`config.mk`:
```
export PLATFORM = asap7
export DESIGN_NAME = chan_cmd_responder
export DESIGN_NICKNAME = d
export VERILOG_FILES = /design/src/rtl/chan_cmd_responder.sv
export SDC_FILE = /design/constraint.sdc
export NUM_CORES = 1
export LEC_CHECK = 0
export BUFFER_PORTS_ARGS = -buffer_cell BUFx2_ASAP7_75t_R
export CELL_PAD_IN_SITES_DETAIL_PLACEMENT = 1
export CELL_PAD_IN_SITES_GLOBAL_PLACEMENT = 2
export CORE_ASPECT_RATIO = 0.8
export CORE_MARGIN = 1
export CORE_UTILIZATION = 35
export CORNER = WC
export DETAILED_ROUTE_END_ITERATION = 7
export PLACE_DENSITY = 0.81
export SYNTH_ARGS = -nofsm -noshare
export SYNTH_HDL_FRONTEND = slang
export SYNTH_SLANG_ARGS = --single-unit
```
`constraint.sdc`:
```
# times in ps, capacitances in fF
create_clock -name io_clk -period 710 [get_ports io_clk]
set_input_delay 142 -clock io_clk [delete_from_list [all_inputs] [get_ports io_clk]]
set_output_delay 142 -clock io_clk [all_outputs]
set_load 10 [all_outputs]
```
`src/rtl/chan_cmd_responder.sv`:
```
// chan_cmd_responder
// Channel-side end of the Aurora command link. It takes one command frame from the
// RX AXI4-stream and performs one read or write on the local io_* bus. It then returns
// a two-beat response frame on the TX AXI4-stream.
//
// Ports
//   io_clk, io_reset             clock, asynchronous active-high reset
//   s_axis_*                     command frames in (header [31:28] op, [27:20] tag, [19:0] addr)
//   m_axis_*                     response frames out (header beat, then data/error-code beat)
//   io_sel/io_sync/io_rd_en/io_wr_en, io_addr, io_wr_data
//                                local programming bus strobes and payload
//   io_rd_data, io_rd_ack        local bus read return
//   cmd_count, err_count         saturating counts of successful / error responses
module chan_cmd_responder #(
    parameter int ACK_TIMEOUT = 256,
    parameter int CNT_W       = 16
) (
    input  logic             io_clk,
    input  logic             io_reset,
    input  logic [31:0]      s_axis_tdata,
    input  logic [3:0]       s_axis_tkeep,
    input  logic             s_axis_tvalid,
    input  logic             s_axis_tlast,
    output logic             s_axis_tready,
    output logic [31:0]      m_axis_tdata,
    output logic [3:0]       m_axis_tkeep,
    output logic             m_axis_tvalid,
    output logic             m_axis_tlast,
    input  logic             m_axis_tready,
    output logic             io_sel,
    output logic             io_sync,
    output logic             io_rd_en,
    output logic             io_wr_en,
    output logic [19:0]      io_addr,
    output logic [31:0]      io_wr_data,
    input  logic [31:0]      io_rd_data,
    input  logic             io_rd_ack,
    output logic [CNT_W-1:0] cmd_count,
    output logic [CNT_W-1:0] err_count
);

    localparam int TMO_W = $clog2(ACK_TIMEOUT + 1);

    localparam logic [3:0] OP_RD    = 4'd1;
    localparam logic [3:0] OP_WR    = 4'd2;
    localparam logic [3:0] ERR_OPC  = 4'd1;
    localparam logic [3:0] ERR_LEN  = 4'd2;
    localparam logic [3:0] ERR_TMO  = 4'd3;
    localparam logic [3:0] ERR_KEEP = 4'd4;

    typedef enum logic [2:0] {
        IDLE, GET_DATA, DRAIN, BUS_WR, BUS_RD, WAIT_ACK, SEND_HDR, SEND_DATA
    } state_t;

    state_t           state_q, state_d;
    logic [3:0]       op_q, op_d;
    logic [7:0]       tag_q, tag_d;
    logic [19:0]      addr_q, addr_d;
    logic [31:0]      data_q, data_d;     // write data, then captured read data
    logic [3:0]       err_q, err_d;       // 0 = no error latched
    logic [TMO_W-1:0] tmo_q, tmo_d;
    logic [CNT_W-1:0] cmd_cnt_q, cmd_cnt_d;
    logic [CNT_W-1:0] err_cnt_q, err_cnt_d;

    logic beat;
    logic keep_ok;

    assign s_axis_tready = (state_q == IDLE) || (state_q == GET_DATA) || (state_q == DRAIN);
    assign beat          = s_axis_tvalid && s_axis_tready;
    assign keep_ok       = (s_axis_tkeep == 4'hF);

    // Every error is raised on a transition out of an error-free path (errors always
    // route to DRAIN/SEND_HDR), so the first error in a frame is never overwritten.
    always_comb begin
        state_d   = state_q;
        op_d      = op_q;
        tag_d     = tag_q;
        addr_d    = addr_q;
        data_d    = data_q;
        err_d     = err_q;
        tmo_d     = tmo_q;
        cmd_cnt_d = cmd_cnt_q;
        err_cnt_d = err_cnt_q;
        case (state_q)
            IDLE: if (beat) begin
                op_d   = s_axis_tdata[31:28];
                tag_d  = s_axis_tdata[27:20];
                addr_d = s_axis_tdata[19:0];
                data_d = '0;
                err_d  = '0;
                if ((s_axis_tdata[31:28] != OP_RD) && (s_axis_tdata[31:28] != OP_WR)) begin
                    err_d   = ERR_OPC;
                    state_d = s_axis_tlast ? SEND_HDR : DRAIN;
                end else if (!keep_ok) begin
                    err_d   = ERR_KEEP;
                    state_d = s_axis_tlast ? SEND_HDR : DRAIN;
                end else if (s_axis_tdata[31:28] == OP_RD) begin
                    if (s_axis_tlast) begin
                        state_d = BUS_RD;
                    end else begin
                        err_d   = ERR_LEN;
                        state_d = DRAIN;
                    end
                end else begin
                    if (s_axis_tlast) begin
                        err_d   = ERR_LEN;
                        state_d = SEND_HDR;
                    end else begin
                        state_d = GET_DATA;
                    end
                end
            end
            GET_DATA: if (beat) begin
                data_d = s_axis_tdata;
                if (s_axis_tlast) begin
                    if (!keep_ok) begin
                        err_d   = ERR_KEEP;
                        state_d = SEND_HDR;
                    end else begin
                        state_d = BUS_WR;
                    end
                end else begin
                    err_d   = ERR_LEN;
                    state_d = DRAIN;
                end
            end
            DRAIN: if (beat && s_axis_tlast) state_d = SEND_HDR;
            BUS_WR: state_d = SEND_HDR;
            BUS_RD: begin
                tmo_d = '0;
                if (io_rd_ack) begin
                    data_d  = io_rd_data;
                    state_d = SEND_HDR;
                end else begin
                    state_d = WAIT_ACK;
                end
            end
            WAIT_ACK: begin
                if (io_rd_ack) begin
                    data_d  = io_rd_data;
                    state_d = SEND_HDR;
                end else if (tmo_q == TMO_W'(ACK_TIMEOUT - 1)) begin
                    err_d   = ERR_TMO;
                    state_d = SEND_HDR;
                end else begin
                    tmo_d = tmo_q + 1'b1;
                end
            end
            SEND_HDR: if (m_axis_tready) state_d = SEND_DATA;
            SEND_DATA: if (m_axis_tready) begin
                state_d = IDLE;
                if (err_q != '0) begin
                    if (err_cnt_q != '1) err_cnt_d = err_cnt_q + 1'b1;
                end else begin
                    if (cmd_cnt_q != '1) cmd_cnt_d = cmd_cnt_q + 1'b1;
                end
            end
            default: state_d = IDLE;
        endcase
    end

    always_ff @(posedge io_clk or posedge io_reset) begin
        if (io_reset) begin
            state_q   <= IDLE;
            op_q      <= '0;
            tag_q     <= '0;
            addr_q    <= '0;
            data_q    <= '0;
            err_q     <= '0;
            tmo_q     <= '0;
            cmd_cnt_q <= '0;
            err_cnt_q <= '0;
        end else begin
            state_q   <= state_d;
            op_q      <= op_d;
            tag_q     <= tag_d;
            addr_q    <= addr_d;
            data_q    <= data_d;
            err_q     <= err_d;
            tmo_q     <= tmo_d;
            cmd_cnt_q <= cmd_cnt_d;
            err_cnt_q <= err_cnt_d;
        end
    end

    // Bus outputs decode straight from state; address/data are gated so the bus idles at 0.
    assign io_sel     = (state_q == BUS_WR) || (state_q == BUS_RD) || (state_q == WAIT_ACK);
    assign io_sync    = (state_q == BUS_WR) || (state_q == BUS_RD);
    assign io_rd_en   = (state_q == BUS_RD) || (state_q == WAIT_ACK);
    assign io_wr_en   = (state_q == BUS_WR);
    assign io_addr    = io_sel ? addr_q : '0;
    assign io_wr_data = io_wr_en ? data_q : '0;

    // Response beats come only from registers, so they stay stable under back-pressure.
    logic [31:0] hdr_word;
    logic [31:0] dat_word;
    assign hdr_word = {(err_q != '0) ? 4'hE : (op_q | 4'h8), tag_q, addr_q};
    assign dat_word = (err_q != '0) ? {28'h0, err_q} : ((op_q == OP_RD) ? data_q : 32'h0);

    assign m_axis_tvalid = (state_q == SEND_HDR) || (state_q == SEND_DATA);
    assign m_axis_tlast  = (state_q == SEND_DATA);
    assign m_axis_tkeep  = m_axis_tvalid ? 4'hF : 4'h0;
    assign m_axis_tdata  = (state_q == SEND_HDR)  ? hdr_word :
                           (state_q == SEND_DATA) ? dat_word : 32'h0;

    assign cmd_count = cmd_cnt_q;
    assign err_count = err_cnt_q;

endmodule

```
==> metrics.txt, run 1 <==
I/O Buffers 200; fin cells 1,091; Mapped Cells 684; setup violators final 0; outcome completed; # placed instances 1,076; Die X 20.5 um; pre-CTS setup slack 117 ps; worst path bufs/invs 4; CP dominant cell by count NOR2x1; Reg area 42.1 um^2; vias in the first global route 6,982; clk_skew 7.83 ps; required time of the critical path 568 ps; starting DRC count in detailed routing 146; Critical Path Start Type register; # H-tree levels 3; clock buffer depth 2; CTS tree done; crit path time final 686 ps; CP Data Arrival Time 544 ps; CP max stage cell DFFASRHQNx1; Setup crit end kind primary output; clock-pin slew on the worst setup and hold paths 50 ps; Seq/Total Area, Yosys 0.440; RR Startpoint cmd_count[1]; grt ovf 0; worst hold endpoint addr_q[13]; Core ar. 268 um^2; PD cells 7940 mW/mm^2; Primary FF master, synth DFFASRHQNx1; DR WL/cell 2.42 um; Rel. slew slack 0.302; CP max stage delay 114 ps; f_max 1460 MHz; hold path startpoint s_axis_tdata[13]; first-pass GRT wire length 3960 um; cts repair resizes 2; worst path cell trace BUFx3 -> INVx1 -> AND2x2 -> NOR2x1 -> BUFx4 -> NOR2x1 -> BUFx2; register bit total from synthesis 111; max cap viols 0; Mapped Area 95.6 um^2; WHS Path Cells 2; CTS root buf BUFx4; YS warnings 1; num ports 201; Fillers 1,801; Post-synth ARST share 1.00; Max Slew Vio Count 0; Area Overhead vs Synth 24.1%; area of the multi-input gates 47.7 um^2; period utilisation layout 0.966; Syn Area/Cell 0.140 um^2; GR Util All Layers 0.0921; Die Y 16.8 um; worst reg2reg setup slack 149 ps; Clock Sinks 111; Inserted Diodes 0; post-synth cell types 31; total CTS buffers 9; Final Hold Vio Count 0; Core Rows 54; via/cell ratio 6.99; via count 7,626; DR pass1 iterations 4; Die Area 344 um^2; Max IR drop VDD 2580 uV; hold crit path type primary input to register; DRC 0; Leakage 1250 nW; RSZ-0062 raised after global routing false; Post-CTS Setup Bufs 0; Antenna Nets Post-Route 0; gpl congestion 0.546; worst-path fanout max 21; CP top delay family buffers and inverters; RR Endpoint cmd_count[14]; worst slew pin tran 223 ps; share of cells above drive strength 1 0.371; TNS Setup 0 ps; fin nets 1,053; initial core utilization 0.356; R2R depth 5; CTS Hold Bufs 0; worst setup margin 23.8 ps; final WL 2640 um; HPWL Detailed 1980 um; Worst-Skew Late Latency 100 ps; critical path class register to primary output; largest net degree at the start of global routing 58
==> flip-flops by register name, summed over array words and instances (netlist names) <==
signal	flops
tag_q	8
err_count	16
op_q	4
addr_q	20
err_q	3
cmd_count	16
tmo_q	9
state_q	3
data_q	32
==> synthesized netlist by cell type (15+ instances only) <==
master | instances | share of area
OR3x1 | 17 | 0.016
AND3x1 | 42 | 0.038
DFFASRHQNx1 | 111 | 0.44
OA21x2 | 72 | 0.077
OAI22x1 | 34 | 0.052
AND2x2 | 15 | 0.014
NOR2x1 | 63 | 0.058
XNOR2x2 | 21 | 0.035
AO21x1 | 47 | 0.043
BUFx2 | 46 | 0.035
NAND2x1 | 84 | 0.077
INVx1 | 59 | 0.027
==> placed cells by master (no fill, tap or decap), types with 13 or more instances in the layout <==
| cell | count |
|---|---|
| BUFx2 | 210 |
| NOR2x1 | 63 |
| OR4x1 | 13 |
| TIEHIx1 | 111 |
| OR3x1 | 17 |
| OAI21x1 | 14 |
| NAND2x1 | 82 |
| OAI22x1 | 34 |
| OA21x2 | 72 |
| XNOR2x2 | 21 |
| INVx1 | 57 |
| AO21x1 | 47 |
| DFFASRHQNx1 | 111 |
| AND3x1 | 42 |
| AND2x2 | 15 |
==> through the flow <==
stage | power (mW) | util | hold slack, ps | instance area, um^2
after floorplan | 0.761 | - | 77.9 | 100
after global placement | 0.870 | 0.435 | 81.7 | 117
after detailed placement | 0.871 | 0.435 | 81.9 | 117
after CTS | 0.948 | 0.442 | 63.7 | 119
after global routing | 0.974 | 0.442 | 58.5 | 119
final | 0.942 | 0.442 | 68.9 | 119
==> power by group <==
group / internal, mW / switching (mW)
clock: 0.0263 / 0.0502
sequential: 0.210 / 0.0653
combinational: 0.192 / 0.397
total: 0.428 / 0.513
==> cell families after synthesis <==
kind of cell | count (synthesis) | synth area share
AND/OR/NAND/NOR | 259 | 0.246
AO/OA/AOI/OAI | 185 | 0.212
flip-flops | 111 | 0.440
buffers and inverters | 105 | 0.0621
XOR/XNOR | 23 | 0.0387
other | 1 | 0.000458
==> area by class of cell <==
cell class | count | share of cell area
Clock buffer | 10 | 0.00946
Tie cell | 111 | 0.0409
Multi-Input combinational cell | 467 | 0.402
Sequential cell | 111 | 0.355
Inverter | 59 | 0.0224
Timing Repair Buffer | 220 | 0.139
Tap cell | 108 | 0.0265
Clock inverter | 5 | 0.00590
==> worst max-delay path by stage <==
stage	start	end	slack, ps	cells after the start
detailed placement	state_q[1]	m_axis_tdata[19]	117	6
finish	state_q[2]	io_addr[16]	24	7
global placement	state_q[1]	m_axis_tdata[19]	126	6
global route	state_q[2]	io_addr[17]	0.6	7
CTS	state_q[2]	io_addr[16]	4	7
floorplan	state_q[2]	m_axis_tdata[19]	19	6
==> routing by layer <==
layer  up-vias  track usage  wire (um)
M1        2802            -          -
M2        4259        0.239       1140
M3         437        0.158       1110
M4         124       0.0321        268
M5           4       0.0285        126
M6           0            0          0
M7           -            0          0
(Power assumes the default switching activity.)
==> inputs of run 2 (changes only) <==
Settings changed: RECOVER_POWER set to 100.
==> run 2 against run 1 <==
Against the previous run:
- the run now ends with max-capacitance violations, max-slew violations unresolved
- non-clock buffer count unchanged
- combinational power about the same
- clock skew up 0.097 ps
- die area unchanged
- register-to-register slack worse by 22 ps
- largest power group unchanged
==> metrics.txt, run 2 (synthesis results as in run 1) <==
Area Overhead vs Synth 24.0%; WHS Path Cells 2; Die X 20.5 um; Max Slew Vio Count 106; Worst-Skew Late Latency 102 ps; max reg flops 32; vias in the first global route 6,982; num ports 201; worst slew pin tran 793 ps; clk_skew 7.93 ps; RR Startpoint state_q[0]; DR pass1 iterations 3; critical path class register to primary output; clock buffer depth 2; RR Endpoint addr_q[14]; max cap viols 1; worst setup path end io_addr[16]; CTS tree done; Die Y 16.8 um; fin cells 1,091; final WL 2650 um; f_max 1460 MHz; P_int 0.429 mW; Core ar. 268 um^2; Inserted Diodes 0; first-pass GRT wire length 3960 um; initial core utilization 0.356; gpl congestion 0.546; DR WL/cell 2.43 um; grt ovf 0; setup violators final 0; required time of the critical path 568 ps; Setup crit end kind primary output; sw power 0.513 mW; Largest Register data_q; largest net degree at the start of global routing 58; R2R depth 6; Rel. slew slack -1.48; worst reg2reg setup slack 127 ps; HPWL Detailed 1980 um; I/O Buffers 200; Die Area 344 um^2; share of cells above drive strength 1 0.370; total CTS buffers 9; Core Rows 54; Post-CTS Setup Bufs 0; clock-pin slew on the worst setup and hold paths 50 ps; Antenna Nets Post-Route 0; GR Util All Layers 0.0921; total power 0.944 mW; starting DRC count in detailed routing 155; CTS root buf BUFx4; Critical Path Start Type register; DRC 0; RSZ-0062 raised after global routing false; worst-path fanout max 21; hold crit path type primary input to register; commonest non-fill, non-tap cells in the layout BUFx2 (214), DFFASRHQNx1 (111), TIEHIx1 (111); Max IR drop VDD 2580 uV; Leakage 1250 nW; via count 7,657; fin nets 1,053; Largest regs data_q (32), addr_q (20); Clock Power Share 0.081; commonest non-fill, non-tap cell in the layout BUFx2; Clock Sinks 111; failing checks max-capacitance violations, max-slew violations; via/cell ratio 7.02; # H-tree levels 3; share of power burned in registers 0.293; TNS Setup 0 ps; crit path time final 687 ps; period utilisation layout 0.967; PD cells 7970 mW/mm^2; CP Data Arrival Time 545 ps; Combinational Power Share 0.626; # placed instances 1,076; sw frac 0.544; Final Hold Vio Count 0; outcome complete, but fails checks; crit path from state_q[2]; CTS Hold Bufs 0
run 2: changes by cell type in the layout (fill, tap and decap cells not counted):
cell / change
BUFx3: -2
BUFx2: +4
INVx1: +1
INVx4: -1
BUFx5: -2
run 2: critical path, stage by stage, from the launching register on:
cell,delay [ps]
DFFASRHQNx1,114
BUFx3,60
INVx1,26
AND2x2,45
NOR2x1,22
BUFx4,74
NOR2x1,25
BUFx2,63
run 2: repair_timing:
item,in CTS,in global routing
pin swaps,0,0
setup endpoints to repair,29,68
resized for setup,2,4
run 2: area by class of cell:
cell class	instances	area, um^2
fill	1804	150
clock buffer	10	1.12
sequential	111	42.1
multi-input combinational	467	47.7
timing repair buffer	220	16.3
clock inverter	5	0.700
tap	108	3.15
inverter	59	2.61
tie	111	4.86
run 2: power by group through the flow:
stage	clock, mW	combinational (mW)	sequential, mW
finish	0.0766	0.591	0.276
global route	0.0828	0.612	0.281
CTS	0.0792	0.593	0.276
detailed placement	0	0.591	0.280
global placement	0	0.590	0.281
floorplan	0	0.491	0.270
run 2: worst min-delay path by stage:
stage	end	start	slack [ps]
finish	addr_q[13]	s_axis_tdata[13]	69
global route	addr_q[13]	s_axis_tdata[13]	59
CTS	tag_q[7]	s_axis_tdata[27]	64
detailed placement	tmo_q[8]	tmo_q[8]	82
global placement	tmo_q[8]	tmo_q[8]	82
floorplan	tmo_q[8]	tmo_q[8]	78
run 2: layer usage:
| metal | global-route usage | wire length, um | vias up |
|---|---|---|---|
| M1 | - | - | 2802 |
| M2 | 0.239 | 1140 | 4279 |
| M3 | 0.158 | 1110 | 448 |
| M4 | 0.0321 | 271 | 124 |
| M5 | 0.0285 | 126 | 4 |
| M6 | 0 | 0 | 0 |
| M7 | 0 | 0 | - |
run 2: per-stage QoR:
step	area (um^2)	setup WS [ps]	utilization	hold slack, ps
3_5_place_dp	117	117	0.435	81.9
4_1_cts	119	4.09	0.442	63.7
5_1_grt	119	0.619	0.441	58.5
2_1_floorplan	100	19.3	-	77.9
6_report	119	23.1	0.441	68.9
3_3_place_gp	117	126	0.435	81.7
==> inputs of run 3 (changes only) <==
Settings changed: PLACE_DENSITY 0.81 to not set, PLACE_DENSITY_LB_ADDON set to 0.2.
==> run 3 against run 2 <==
Against the previous run:
- the flow still finishes with violations (max-capacitance violations, max-slew violations)
- register-to-register slack lost 58 ps
- via count shrank 1.4%
- combinational power is essentially flat
- first-iteration DRC count grew 5.2%
- core utilization grew 0.35 points
- critical path depth shrank 1
==> metrics.txt, run 3 (synthesis results as in run 1) <==
outcome complete, but fails checks; failing checks max-capacitance violations, max-slew violations; worst setup margin 30.7 ps; gpl congestion 0.556; CP Data Arrival Time 537 ps; via count 7,553; Antenna Nets Post-Route 0; RSZ-0062 raised after global routing false; Setup crit end kind primary output; grt M4 use 0.0323; total power 0.953 mW; final WL 2560 um; commonest non-fill, non-tap cells in the layout BUFx2 (207), DFFASRHQNx1 (111), TIEHIx1 (111); utilization after layout 0.445; hold_ws 64.8 ps; CTS Hold Bufs 0; Area Overhead vs Synth 25.0%; grt ovf 0; PD cells 7980 mW/mm^2; Critical Path Start Type register; f_max 1470 MHz; share of cells above drive strength 1 0.372; Largest regs data_q (32), addr_q (20); via/cell ratio 6.88; crit path time final 679 ps; GR Util All Layers 0.0896; TNS Setup 0 ps; Worst-Skew Late Latency 101 ps; total CTS buffers 9; HPWL Detailed 1900 um; Post-DP Area 117 um^2; max cap viols 1; Max IR drop VDD 2930 uV; pre-CTS setup slack 73.9 ps; Rel. slew slack -1.31; DRC 0; critical path class register to primary output; max reg flops 32; Die Area 344 um^2; required time of the critical path 568 ps; Inserted Diodes 0; Clock Sinks 111; Leakage 1270 nW; Final Hold Vio Count 0; DR pass1 iterations 4; Largest Register data_q; starting DRC count in detailed routing 163; # placed instances 1,076; Die Y 16.8 um; CTS root buf BUFx4; num ports 201; worst slew pin tran 739 ps; hold crit path type primary input to register; clk_skew 8.34 ps; clock-pin slew on the worst setup and hold paths 54 ps; initial core utilization 0.356; M4 Wirelength 234 um; fin nets 1,059; Core Rows 54; worst-path fanout max 23; grt M2 use 0.218; wire length on M2 1060 um; M3 usage 0.161; DR WL/cell 2.33 um; # H-tree levels 3; clock buffer depth 2; largest net degree at the start of global routing 59; Die X 20.5 um; commonest non-fill, non-tap cell in the layout BUFx2; Core ar. 268 um^2; I/O Buffers 200; Max Slew Vio Count 59; setup violators final 0; WL M3 1120 um; CTS tree done; fin cells 1,098; Top Usage Layer GRT M2; final cell area excluding filler cells 119 um^2; vias in the first global route 6,963; first-pass GRT wire length 3850 um; period utilisation layout 0.957
[run 3: cell count changes in the layout (fill, tap and decap cells not counted), sizes merged]
cell	delta
INV	-2
CKINVDC	+1
BUF	+8
[run 3: routing by layer]
metal  vias up  share of wire
M4         131          0.092
M2        4189           0.42
M6           0              0
M3         417           0.44
M7           -              0
M5           2          0.054
M1        2814              -
[run 3: power by group]
part | internal, mW | total (mW) | switching [mW]
combinational | 0.198 | 0.593 | 0.394
clock | 0.0338 | 0.0842 | 0.0503
sequential | 0.210 | 0.276 | 0.0651
[run 3: final timing paths]
kind	slack (ps)	to	startpoint	cells past startpoint
worst min register to register	82	tmo_q[8]	tmo_q[8]	1
worst max-delay path	31	m_axis_tdata[16]	state_q[1]	6
min in group asynchronous	234	err_count[10]	io_reset	2
worst max register to register	69	addr_q[17]	state_q[0]	6
max in group asynchronous	111	addr_q[6]	io_reset	3
worst min-delay path	65	addr_q[10]	s_axis_tdata[10]	2
[run 3: repair_timing]
item | CTS | global route
setup endpoints to repair | 42 | 50
hold endpoints to repair | 0 | 0
pin swaps | 0 | 1
gates resized for setup | 12 | 14
gates cloned | 0 | 0
setup buffers | 5 | 1
[run 3: critical path, stage by stage (launching register included)]
cell and delay (ps):
DFFASRHQNx1 121, NOR3x1 45, AND5x1 78, NAND2x1 26, BUFx6f 45, OAI22x1 32, BUFx2 66
[run 3: final cells by class]
class	count	area (um^2)
Fill cell	1835	149
Multi-Input combinational cell	467	47.5
Sequential cell	111	42.1
Timing Repair Buffer	226	16.9
Tie cell	111	4.86
Tap cell	108	3.15
Inverter	59	2.58
Clock buffer	12	1.50
Clock inverter	4	0.802
